[src/rtl/wave_pkg.sv]
// Shared definitions for the wavetable channel: output-level codes, sample scaling
// and the length-counter width rule.
package wave_pkg;

  typedef enum logic [1:0] {
    LVL_MUTE    = 2'b00,
    LVL_FULL    = 2'b01,
    LVL_HALF    = 2'b10,
    LVL_QUARTER = 2'b11
  } level_code_e;

  // Widest sample the scaler handles; callers zero-extend and truncate.
  localparam int SCALE_W = 16;

  function automatic int len_cnt_w(input int len_w);
    return len_w + 1;
  endfunction

  function automatic logic [SCALE_W-1:0] scale_sample(input logic [SCALE_W-1:0] s,
                                                      input logic [1:0] code);
    logic [SCALE_W-1:0] r;
    r = '0;
    case (code)
      LVL_FULL:    r = s;
      LVL_HALF:    r = s >> 1;
      LVL_QUARTER: r = s >> 2;
      default:     r = '0;
    endcase
    return r;
  endfunction

endpackage

[src/rtl/wave_ram.sv]
// Sample RAM: one synchronous write port, combinational read (a same-cycle write
// is not seen by the read until after the edge).
module wave_ram #(
  parameter int SAMPLE_W = 4,
  parameter int DEPTH    = 32,
  localparam int AW      = $clog2(DEPTH)
) (
  input  logic                clk,
  input  logic                wr_en,
  input  logic [AW-1:0]       wr_addr,
  input  logic [SAMPLE_W-1:0] wr_data,
  input  logic [AW-1:0]       rd_addr,
  output logic [SAMPLE_W-1:0] rd_data
);

  logic [SAMPLE_W-1:0] mem [DEPTH];

  always_ff @(posedge clk) begin
    if (wr_en) mem[wr_addr] <= wr_data;
  end

  assign rd_data = mem[rd_addr];

endmodule

[src/rtl/wave_channel.sv]
// Wavetable sound channel: steps through sample RAM at a programmable period, scales
// the output and stops on length expiry. Optional banked RAM under WAVE_CHANNEL_BANK_EN.
module wave_channel
  import wave_pkg::*;
#(
  parameter int SAMPLE_W = 4,
  parameter int DEPTH    = 32,
  parameter int FREQ_W   = 11,
  parameter int LEN_W    = 8,
  localparam int ADDR_W  = $clog2(DEPTH),
`ifdef WAVE_CHANNEL_BANK_EN
  localparam int IDX_W   = ADDR_W + 1
`else
  localparam int IDX_W   = ADDR_W
`endif
) (
  input  logic                clk,
  input  logic                reset_n,
  input  logic                trigger,
  input  logic                dac_en,
  input  logic                length_load,
  input  logic [LEN_W-1:0]    length_data,
  input  logic                length_en,
  input  logic                length_tick,
  input  logic [1:0]          output_level,
  input  logic [FREQ_W-1:0]   freq_data,
  input  logic                wr_en,
  input  logic [ADDR_W-1:0]   wr_addr,
  input  logic [SAMPLE_W-1:0] wr_data,
`ifdef WAVE_CHANNEL_BANK_EN
  input  logic                bank_sel,
  input  logic                dim_mode,
`endif
  output logic [SAMPLE_W-1:0] level,
  output logic                active,
  output logic [IDX_W-1:0]    sample_idx
);

  localparam int TW  = FREQ_W + 1;
  localparam int LCW = len_cnt_w(LEN_W);
`ifdef WAVE_CHANNEL_BANK_EN
  localparam int RAM_DEPTH = 2 * DEPTH;
`else
  localparam int RAM_DEPTH = DEPTH;
`endif
  localparam int RAM_AW = $clog2(RAM_DEPTH);

  logic [TW-1:0]       timer, timer_nxt, period;
  logic [LCW-1:0]      len_cnt, len_nxt, len_full, len_load_val, len_base;
  logic [IDX_W-1:0]    idx_nxt, idx_inc;
  logic [SAMPLE_W-1:0] level_nxt, rd_data;
  logic                active_nxt, step, len_dec;
  logic                ram_wr_en;
  logic [RAM_AW-1:0]   ram_wr_addr, ram_rd_addr;

  assign period       = (TW'(1) << FREQ_W) - TW'(freq_data);
  assign len_full     = LCW'(1) << LEN_W;
  assign len_load_val = len_full - LCW'(length_data);

  // Position of the sample that the next step will play.
  always_comb begin
    idx_inc = sample_idx + IDX_W'(1);
`ifdef WAVE_CHANNEL_BANK_EN
    if (!dim_mode) idx_inc[IDX_W-1] = 1'b0;
`endif
  end

`ifdef WAVE_CHANNEL_BANK_EN
  // Playback bank is bank_sel, offset by the wide index in dim mode; CPU writes
  // land in the other bank and are dropped while both banks are playing.
  assign ram_rd_addr = {idx_inc[ADDR_W] ^ bank_sel, idx_inc[ADDR_W-1:0]};
  assign ram_wr_addr = {~bank_sel, wr_addr};
  assign ram_wr_en   = wr_en & ~dim_mode;
`else
  assign ram_rd_addr = idx_inc;
  assign ram_wr_addr = wr_addr;
  assign ram_wr_en   = wr_en;
`endif

  wave_ram #(
    .SAMPLE_W (SAMPLE_W),
    .DEPTH    (RAM_DEPTH)
  ) u_ram (
    .clk     (clk),
    .wr_en   (ram_wr_en),
    .wr_addr (ram_wr_addr),
    .wr_data (wr_data),
    .rd_addr (ram_rd_addr),
    .rd_data (rd_data)
  );

  always_comb begin
    step       = active && (timer == TW'(1));
    len_base   = length_load ? len_load_val : len_cnt;
    len_dec    = !trigger && !length_load && length_tick && length_en && (len_cnt != '0);
    active_nxt = active;
    timer_nxt  = timer;
    idx_nxt    = sample_idx;
    len_nxt    = len_cnt;
    level_nxt  = level;

    if (trigger) begin
      // Load is applied before the zero-reload check; a coincident tick is ignored.
      active_nxt = dac_en;
      timer_nxt  = period;
      idx_nxt    = '0;
      len_nxt    = (len_base == '0) ? len_full : len_base;
    end else begin
      len_nxt = len_dec ? (len_cnt - LCW'(1)) : len_base;
      if (!dac_en || (len_dec && len_cnt == LCW'(1))) active_nxt = 1'b0;
      if (active) begin
        timer_nxt = step ? period : (timer - TW'(1));
        if (step) idx_nxt = idx_inc;
      end
    end

    if (!active)
      level_nxt = '0;
    else if (step && !trigger)
      level_nxt = SAMPLE_W'(scale_sample(SCALE_W'(rd_data), output_level));
  end

  always_ff @(posedge clk or negedge reset_n) begin
    if (!reset_n) begin
      active     <= 1'b0;
      timer      <= '0;
      sample_idx <= '0;
      len_cnt    <= '0;
      level      <= '0;
    end else begin
      active     <= active_nxt;
      timer      <= timer_nxt;
      sample_idx <= idx_nxt;
      len_cnt    <= len_nxt;
      level      <= level_nxt;
    end
  end

endmodule

[config.mk]
export PLATFORM = asap7
export DESIGN_NAME = wave_channel
export DESIGN_NICKNAME = d
export VERILOG_FILES = /design/src/rtl/wave_pkg.sv /design/src/rtl/wave_ram.sv /design/src/rtl/wave_channel.sv
export SDC_FILE = /design/constraint.sdc
export NUM_CORES = 1
export LEC_CHECK = 0
export BUFFER_PORTS_ARGS = -buffer_cell BUFx2_ASAP7_75t_R
export CORE_UTILIZATION = 55
export CORNER = TC
export DETAILED_ROUTE_END_ITERATION = 7
export HOLD_SLACK_MARGIN = 15.0
export PLACE_DENSITY = 0.75
export SLEW_MARGIN = 20
export SYNTH_ARGS = -nofsm -noshare
export SYNTH_HDL_FRONTEND = slang
export SYNTH_SLANG_ARGS = --single-unit
export TNS_END_PERCENT = 30
[constraint.sdc]
# times in ps, capacitances in fF
create_clock -name clk -period 945 [get_ports clk]
set_input_delay 47.25 -clock clk [delete_from_list [all_inputs] [get_ports clk]]
set_output_delay 47.25 -clock clk [all_outputs]
set_load 5 [all_outputs]
==> results of run 1 <==
## synthesized netlist by cell type, types with 3 or more instances
| master | instances |
|---|---|
| BUFx3 | 3 |
| XOR2x2 | 10 |
| OAI21x1 | 16 |
| AOI21x1 | 15 |
| DFFHQNx1 | 128 |
| AND2x2 | 39 |
| NAND2x1 | 92 |
| OR4x1 | 6 |
| XNOR2x2 | 8 |
| BUFx6f | 3 |
| OA21x2 | 79 |
| BUFx2 | 49 |
| INVx1 | 73 |
| AOI211x1 | 3 |
| AND3x1 | 31 |
| OR2x2 | 12 |
| OR3x1 | 38 |
| AOI221x1 | 3 |
| NOR2x1 | 87 |
| AND4x1 | 14 |
| AO21x1 | 118 |
| AOI22x1 | 5 |
| AO221x1 | 6 |
| OA211x2 | 20 |
| OA22x2 | 6 |
| DFFASRHQNx1 | 31 |
| AO22x1 | 6 |
| AO32x1 | 20 |
## flip-flops by register name, summed over array words and instances, names as in the netlist
| register | count |
|---|---|
| timer | 12 |
| u_ram.mem | 128 |
| sample_idx | 5 |
| level | 4 |
| active | 1 |
| len_cnt | 9 |
## worst min path at each step
| stage | end | slack, ps | cells after the start |
|---|---|---|---|
| 3_3_place_gp | u_ram.mem[20][1] | 52 | 1 |
| 3_5_place_dp | u_ram.mem[28][1] | 53 | 1 |
| 2_1_floorplan | active | 26 | 0 |
| 4_1_cts | timer[9] | 16 | 4 |
| 6_report | len_cnt[2] | 19 | 4 |
| 5_1_grt | timer[9] | 16 | 4 |
## kinds of logic after synthesis
| logic type | Yosys count |
|---|---|
| other cells | 1 |
| compound gates | 305 |
| buf+inv | 129 |
| xor+xnor | 18 |
| simple gates | 328 |
| flops | 159 |
## layer usage
| layer | global-route usage, % | up-vias | wire [um] |
|---|---|---|---|
| M7 | 0 | - | 0 |
| M6 | 0 | 0 | 0 |
| M5 | 2.03 | 0 | 44 |
| M4 | 3.39 | 50 | 262 |
| M3 | 21.5 | 533 | 1230 |
| M2 | 26.5 | 4726 | 1010 |
| M1 | - | 3331 | - |
## stage by stage
stage / cell area, um^2 / worst slack, ps / instances / hold slack [ps]
4_1_cts: 133 / 466 / 1119 / 15.6
3_3_place_gp: 125 / 477 / 1071 / 52.5
2_1_floorplan: 123 / 625 / 970 / 26.1
6_report: 133 / 453 / 1120 / 18.8
5_1_grt: 133 / 443 / 1120 / 15.6
3_5_place_dp: 125 / 471 / 1071 / 52.7
## area by class of cell
cell class,count,area [um^2]
tie,31,1.36
clock buffer,26,5.55
timing repair buffer,66,4.84
multi-input combinational,651,64.9
clock inverter,6,0.816
fill,1150,83.6
tap,108,3.15
sequential,159,49.1
inverter,73,3.19
## worst max-delay path: cells and delay by family, from the launching register on
kind,cells,cell delay (ps)
compound gates,5,172
buf+inv,1,115
flops,1,136
simple gates,1,53
## power groups by stage
| stage | Clock (W) | Combinational (W) | Sequential, W |
|---|---|---|---|
| after floorplan | 0 | 0.000110 | 0.000283 |
| after global routing | 0.000214 | 0.000131 | 0.000285 |
| final | 0.000207 | 0.000126 | 0.000283 |
| after global placement | 0 | 0.000123 | 0.000289 |
| after detailed placement | 0 | 0.000124 | 0.000288 |
| after CTS | 0.000208 | 0.000125 | 0.000283 |
==> flow_summary.json, run 1 <==
{
  "status": "complete, no violations",
  "vias": 8640,
  "yosys.area.top_type_share_pct": 30.7,
  "final_common_cell": "DFFHQNx1",
  "worstHoldStart": "length_data[1]",
  "switching_share_pct": 26.7,
  "power.density_mw_per_mm2": 4640,
  "yosys_warnings": 1,
  "start_util_pct": 56.2,
  "pwr-share-seq_pct": 46.0,
  "combPwrFrac_pct": 20.4,
  "path_class": "flip-flop to flip-flop",
  "drt_iter0_drc": 198,
  "grt_max_degree": 36,
  "synth_compound_area_share_pct": 26.8,
  "rows": 54,
  "hold_viol": 0,
  "synth_xor_area_share_pct": 2.37,
  "ys_types": 43,
  "cts_resized": 0,
  "path_cells": "INVx1 -> AND2x2 -> AO222x2 -> AO33x2 -> AO221x1 -> AO32x1 -> OA21x2",
  "relSlewSlack_pct": 39.4,
  "ctsHtreeMaxLevel": 4,
  "fmax_mhz": 2030,
  "first_pass_iters": 4,
  "grt_use_total_pct": 10.9,
  "r2r_start": "sample_idx[1]",
  "internal-power_w": 0.000452,
  "via_per_inst": 7.71,
  "cts_buffers": 17,
  "final_cell_mix": "DFFHQNx1 (128), AO21x1 (118), NAND2x1 (92), NOR2x1 (87), OA21x2 (79)",
  "tritoncts": "built",
  "coreArea_um2": 217,
  "wl_per_cell_um": 2.28,
  "ys.flop_type": "DFFHQNx1",
  "synth_fa_ha_area_share_pct": 0,
  "setup.worst_path.start_class": "flip-flop",
  "grt_pass1_wl_um": 3960,
  "clock_skew_ps": 5.38,
  "end_kind": "flip-flop",
  "cts_setup_buffers": 0,
  "syn_inst": 940,
  "tns_ps": 0,
  "hp-class": "primary input to flip-flop",
  "drv_cap": 0,
  "clk_pin_slew_ps": 17,
  "ys_ff_latch": 159,
  "syn_area_per_cell_um2": 0.130,
  "p_leak_nw": 107,
  "postCtsHoldBufs": 16,
  "fp.dieArea_um2": 285,
  "clk_latency_ps": 86,
  "cts_root_buf": "BUFx4",
  "grt-ovfl-total": 0,
  "io_pins": 48,
  "drive_gt1_share_pct": 28.0,
  "diodes": 0,
  "die_w_um": 16.9,
  "gp_congestion": 0.584,
  "drt.antenna.violating_nets": 0,
  "startpoint": "sample_idx[1]",
  "synth_comb_area_leader": "compound AO/OA/AOI/OAI gates",
  "die_h_um": 16.9,
  "worst_slew_pin_slew_ps": 194,
  "yosysSeqAreaShare_pct": 40.3,
  "final_util_pct": 61.4,
  "crit_path_max_fanout": 26,
  "drv_slew": 0,
  "cts_num_sinks": 159,
  "dp_hpwl_um": 1780,
  "async_flop_share_pct": 19.5,
  "rr_worst_depth": 7,
  "fin_nets": 1037,
  "crit_path_end": "level[1]",
  "port_buffers": 47,
  "drc": 0,
  "synth_simple_gate_area_share_pct": 24.2,
  "cp.required_ps": 1023,
  "ys_top_cells_by_area": "DFFHQNx1 (31%), DFFASRHQNx1 (9.7%), AO21x1 (8.5%), OA21x2 (6.6%), NAND2x1 (6.6%)",
  "slowest_delay_ps": 136,
  "power.total_w": 0.000616,
  "grt_pass1_vias": 7595,
  "wl_um": 2550,
  "crit_path_top_delay_cell": "DFFASRHQNx1",
  "syn_area_um2": 122,
  "rr_endpoint": "level[1]",
  "arrival_ps": 569,
  "power.share.clock_pct": 33.6,
  "cts_buffer_depth": 2,
  "reg2reg_slack_ps": 453,
  "ir_drop_v": 0.00158,
  "finalSetupViolCount": 0,
  "syn2layout_area_growth_pct": 9.15,
  "rsz0062_at_grt": "no",
  "yosys.area.top_type": "DFFHQNx1",
  "fin_crit_sh_pct": 52.0,
  "min_period_ps": 492,
  "p_switching_w": 0.000165
}
Power figures use the tool's default switching activity.
==> inputs of run 2 (changes only) <==
==> constraint.sdc (replaced) <==
# times in ps, capacitances in fF
create_clock -name clk -period 510 [get_ports clk]
set_input_delay 25.5 -clock clk [delete_from_list [all_inputs] [get_ports clk]]
set_output_delay 25.5 -clock clk [all_outputs]
set_load 5 [all_outputs]
==> flow_summary.json, run 2 (synthesized netlist as in run 1, its figures left out) <==
{
  "min_period_ps": 391,
  "switching_share_pct": 29.5,
  "fp.dieArea_um2": 285,
  "top_register": "u_ram.mem",
  "status": "complete, no violations",
  "fin_nets": 1094,
  "drv_cap": 0,
  "path_class": "flip-flop to flip-flop",
  "cp_top_family": "simple AND/OR/NAND/NOR gates",
  "cts_resized": 0,
  "fmax_mhz": 2560,
  "fin_crit_sh_pct": 76.6,
  "die_h_um": 16.9,
  "diodes": 0,
  "drive_gt1_share_pct": 31.8,
  "tns_ps": 0,
  "cts_buffer_depth": 2,
  "grt_pass1_vias": 7967,
  "drv_slew": 0,
  "dp_hpwl_um": 1770,
  "crit_path_top_delay_cell": "DFFASRHQNx1",
  "power.share.clock_pct": 30.0,
  "die_w_um": 16.9,
  "slowest_delay_ps": 74,
  "ir_drop_v": 0.00273,
  "end_kind": "flip-flop",
  "wl_per_cell_um": 2.21,
  "worst_slew_pin_slew_ps": 198,
  "drc": 0,
  "grt-ovfl-total": 0,
  "ctsHtreeMaxLevel": 4,
  "gp_congestion": 0.573,
  "setup.worst_path.start_class": "flip-flop",
  "path_cells": "BUFx3 -> OR3x2 -> AND2x4 -> OR3x1 -> OA211x2 -> OR3x1 -> AO32x1 -> OA21x2 -> BUFx2",
  "grt_pass1_wl_um": 4040,
  "start_util_pct": 56.2,
  "rows": 54,
  "hold_ws_ps": 15.8,
  "rsz0062_at_grt": "no",
  "first_pass_iters": 4,
  "cts_root_buf": "BUFx4",
  "crit_path_max_fanout": 33,
  "finalSetupViolCount": 0,
  "clock_skew_ps": 6.30,
  "cpMostUsedCell": "OR3x1",
  "p_leak_nw": 109,
  "fillers": 1093,
  "io_pins": 48,
  "final_common_cell": "DFFHQNx1",
  "crit_buf_inv": 2,
  "via_per_inst": 7.57,
  "port_buffers": 47,
  "cp.required_ps": 590,
  "syn2layout_area_growth_pct": 12.0,
  "tritoncts": "built",
  "final_cell_mix": "DFFHQNx1 (128), AO21x1 (118), BUFx2 (118), NAND2x1 (92), NOR2x1 (87)",
  "grt_use_total_pct": 11.1,
  "clk_latency_ps": 88,
  "top_regs": "u_ram.mem: 128 flops, timer: 12 flops, len_cnt: 9 flops",
  "wl_um": 2610,
  "vias": 8909,
  "combPwrFrac_pct": 22.0,
  "grt_max_degree": 34,
  "cts_num_sinks": 159,
  "coreArea_um2": 217,
  "arrival_ps": 471,
  "hold_viol": 0,
  "p_switching_w": 0.000322,
  "pwr-share-seq_pct": 48.0,
  "relSlewSlack_pct": 38.0,
  "hp-class": "primary input to flip-flop",
  "drt_iter0_drc": 169,
  "cts_buffers": 17,
  "largest_reg_flops": 128,
  "power.density_mw_per_mm2": 8020,
  "clk_pin_slew_ps": 18,
  "drt.antenna.violating_nets": 0,
  "internal-power_w": 0.000771
}
==> run 2: worst min-delay path, cell delays in order <==
cell and delay [ps]:
BUFx2 20, AND3x1 29, AO21x1 26, OA21x2 16
==> run 2: final cells by class <==
class	instances	area, um^2	share of cell area, %
well taps	108	3.15	2.31
clock inverters	14	2.07	1.52
multi-input cells	651	64.9	47.6
tie cells	31	1.36	0.994
inverters	73	3.19	2.34
clock buffers	18	3.57	2.62
flip-flops and latches	159	49.1	36.0
repair buffers	123	9.04	6.63
==> run 2: worst paths after layout <==
kind                                   from                to  slack (ps)  cells after the start
min in group asynchronous           reset_n        len_cnt[4]          21                      5
hold / removal                   wr_addr[3]  u_ram.mem[27][0]          16                      4
setup reg to reg              sample_idx[1]          level[0]         119                      9
setup / recovery              sample_idx[1]          level[0]         119                      9
hold reg to reg            u_ram.mem[20][1]  u_ram.mem[20][1]          54                      1
max in group asynchronous           reset_n         timer[10]         444                      5
==> run 2: power by group through the flow <==
stage / Clock, W / Combinational, W / Sequential [W]
global placement: 0 / 0.000227 / 0.000536
CTS: 0.000330 / 0.000239 / 0.000524
global route: 0.000341 / 0.000252 / 0.000528
finish: 0.000328 / 0.000241 / 0.000524
floorplan: 0 / 0.000204 / 0.000524
detailed placement: 0 / 0.000229 / 0.000535
==> run 2: what timing repair did <==
| action | CTS | global route |
|---|---|---|
| endpoints found under the setup margin | 0 | 0 |
| endpoints found under the hold margin | 63 | 6 |
| setup buffers | 0 | 0 |
| hold buffers | 65 | 6 |
==> run 2: routing by layer <==
metal,vias up,wire [um],track usage [%]
M5,0,44,2.06
M7,-,0,0
M6,0,0,0
M4,48,269,2.93
M2,4877,984,25.9
M3,539,1310,23.2
M1,3445,-,-
==> run 2: stage by stage <==
step	std cells	setup WS (ps)	cell area, um^2	total power [W]	utilization [%]
floorplan	970	190	123	0.000728	-
global placement	1074	138	126	0.000762	58.0
detailed placement	1074	133	126	0.000763	58.0
CTS	1171	124	136	0.00109	62.8
global route	1177	115	136	0.00112	63.0
finish	1177	119	136	0.00109	63.0
==> inputs of run 3 (changes only) <==
--- a/config.mk
+++ b/config.mk
@@ -10,7 +10,7 @@
 export CORNER = TC
 export DETAILED_ROUTE_END_ITERATION = 7
 export HOLD_SLACK_MARGIN = 15.0
-export PLACE_DENSITY = 0.75
+export PLACE_DENSITY = 0.78
 export SLEW_MARGIN = 20
 export SYNTH_ARGS = -nofsm -noshare
 export SYNTH_HDL_FRONTEND = slang
==> constraint.sdc (replaced) <==
# times in ps, capacitances in fF
create_clock -name clk -period 320 [get_ports clk]
set_input_delay 16 -clock clk [delete_from_list [all_inputs] [get_ports clk]]
set_output_delay 16 -clock clk [all_outputs]
set_load 5 [all_outputs]
==> flow_summary.json, run 3 (synthesized netlist as in run 1, its figures left out) <==
{
  "final_cell_mix": "BUFx2 (138), DFFHQNx1 (128), AO21x1 (117), NAND2x1 (92), NOR2x1 (87)",
  "fmax_mhz": 3010,
  "start_util_pct": 56.2,
  "switching_share_pct": 26.8,
  "combPwrFrac_pct": 21.7,
  "via_per_inst": 7.37,
  "drive_gt1_share_pct": 35.6,
  "dp_hpwl_um": 1820,
  "diodes": 0,
  "drv_cap": 0,
  "relSlewSlack_pct": 49.6,
  "fin_ws_ps": -12.5,
  "clk_pin_slew_ps": 18,
  "top_regs": "u_ram.mem: 128 flops, timer: 12 flops, len_cnt: 9 flops",
  "clk_latency_ps": 85,
  "setup.worst_path.start_class": "flip-flop",
  "postLayoutCellArea_um2": 143,
  "status": "complete, but fails checks",
  "tritoncts": "built",
  "cts_buffer_depth": 2,
  "port_buffers": 47,
  "die_h_um": 16.9,
  "gp_congestion": 0.584,
  "wl_m3_um": 1350,
  "fp.dieArea_um2": 285,
  "grt_pass1_wl_um": 4140,
  "pwr-share-seq_pct": 45.2,
  "drv_slew": 0,
  "worst_slew_pin_slew_ps": 161,
  "final_common_cell": "BUFx2",
  "wl_um": 2650,
  "hp-class": "primary input to flip-flop",
  "clock_skew_ps": 5.65,
  "drc": 0,
  "wl_per_cell_um": 2.14,
  "arrival_ps": 397,
  "failed_checks": "setup timing",
  "rows": 54,
  "fin_crit_sh_pct": 104,
  "grt_use_total_pct": 11.3,
  "rsz0062_at_grt": "yes",
  "cts_root_buf": "BUFx4",
  "crit_buf_inv": 2,
  "fin_nets": 1153,
  "m2Wirelength_um": 1020,
  "fillers": 1037,
  "wl_m4_um": 227,
  "crit_path_top_delay_cell": "DFFASRHQNx1",
  "power.density_mw_per_mm2": 12900,
  "cts_num_sinks": 159,
  "min_period_ps": 332,
  "coreArea_um2": 217,
  "grt_pass1_vias": 8250,
  "drt_iter0_drc": 269,
  "p_leak_nw": 122,
  "dpl_cell_area_um2": 129,
  "end_kind": "flip-flop",
  "cts_buffers": 17,
  "grt-ovfl-total": 0,
  "p_switching_w": 0.000494,
  "grt_max_degree": 33,
  "internal-power_w": 0.00135,
  "power.share.clock_pct": 33.1,
  "ir_drop_v": 0.00678,
  "drt.antenna.violating_nets": 0,
  "slowest_delay_ps": 61,
  "path_class": "flip-flop to flip-flop",
  "crit_path_max_fanout": 22,
  "cp_top_family": "simple AND/OR/NAND/NOR gates",
  "hold_viol": 0,
  "first_pass_iters": 6,
  "place_ws_ps": -10.7,
  "vias": 9106,
  "finalSetupViolCount": 4,
  "tns_ps": -43.8,
  "path_cells": "BUFx3 -> BUFx6f -> AND2x2 -> AO21x1 -> AND2x2 -> OR4x1 -> NAND3x1 -> AO32x1 -> OA21x2",
  "top_register": "u_ram.mem",
  "io_pins": 48,
  "largest_reg_flops": 128,
  "cpMostUsedCell": "AND2x2",
  "syn2layout_area_growth_pct": 17.2,
  "ctsHtreeMaxLevel": 4,
  "cp.required_ps": 385,
  "die_w_um": 16.9
}
[run 3: changes by cell type in the layout (fill, tap and decap cells not counted), moves of 2 or more]
cell / before / now
BUFx3: 5 / 35
BUFx2: 118 / 138
BUFx6f: 0 / 9
INVx6: 5 / 0
BUFx24: 0 / 3
BUFx10: 17 / 19
BUFx4f: 0 / 2
CKINVDCx8: 2 / 0
INVx3: 3 / 1
[run 3: layout make-up]
| type | instances | area, um^2 | area share, % |
|---|---|---|---|
| sequential | 159 | 49.1 | 34.4 |
| timing repair buffer | 182 | 14.5 | 10.1 |
| tie | 31 | 1.36 | 0.950 |
| tap | 108 | 3.15 | 2.21 |
| clock inverter | 6 | 1.02 | 0.715 |
| inverter | 73 | 3.21 | 2.25 |
| multi-input combinational | 651 | 65.0 | 45.5 |
| clock buffer | 25 | 5.48 | 3.84 |
[run 3: path summary, 6_finish.rpt]
path | slack, ps | depth (start not counted) | end | start
max in group asynchronous | 248 | 6 | timer[9] | reset_n
max | -12 | 9 | level[1] | sample_idx[1]
min | 15 | 4 | u_ram.mem[14][3] | wr_data[3]
max reg2reg | -12 | 9 | level[1] | sample_idx[1]
min reg2reg | 53 | 1 | u_ram.mem[12][1] | u_ram.mem[12][1]
min in group asynchronous | 30 | 6 | len_cnt[0] | reset_n
[run 3: per-stage QoR]
| stage | total power (W) | util, % | hold slack (ps) | cells |
|---|---|---|---|---|
| after detailed placement | 0.00122 | 59.7 | 35.9 | 1111 |
| after CTS | 0.00184 | 65.9 | 15.0 | 1235 |
| after global placement | 0.00122 | 59.7 | 34.8 | 1111 |
| final | 0.00184 | 65.9 | 14.9 | 1235 |
| after floorplan | 0.00116 | - | -5.16 | 970 |
| after global routing | 0.00188 | 65.9 | 15.5 | 1235 |
[run 3: layer usage]
layer,share of wire [%],GRT usage [%]
M2,39,26.4
M3,51,23.8
M4,8.6,2.29
M5,1.5,2.23
M6,0,0
M7,0,0
[run 3: power groups by stage]
stage | registers, W | logic (W) | clock network, W
6_report | 0.000833 | 0.000399 | 0.000610
5_1_grt | 0.000838 | 0.000416 | 0.000626
4_1_cts | 0.000833 | 0.000396 | 0.000611
3_5_place_dp | 0.000848 | 0.000373 | 0
3_3_place_gp | 0.000849 | 0.000369 | 0
2_1_floorplan | 0.000835 | 0.000325 | 0
[run 3: worst register-to-register path: stages (launching register included)]
cell	delay [ps]
DFFASRHQNx1	61
BUFx3	31
BUFx6f	31
AND2x2	28
AO21x1	25
AND2x2	23
OR4x1	41
NAND3x1	23
AO32x1	28
OA21x2	22
[run 3: timing repair]
action                     CTS  global route
setup buffers                3             0
setup endpoints to repair    4             9
gates resized for setup      2             3
hold buffers                90             0
hold endpoints to repair   184             0
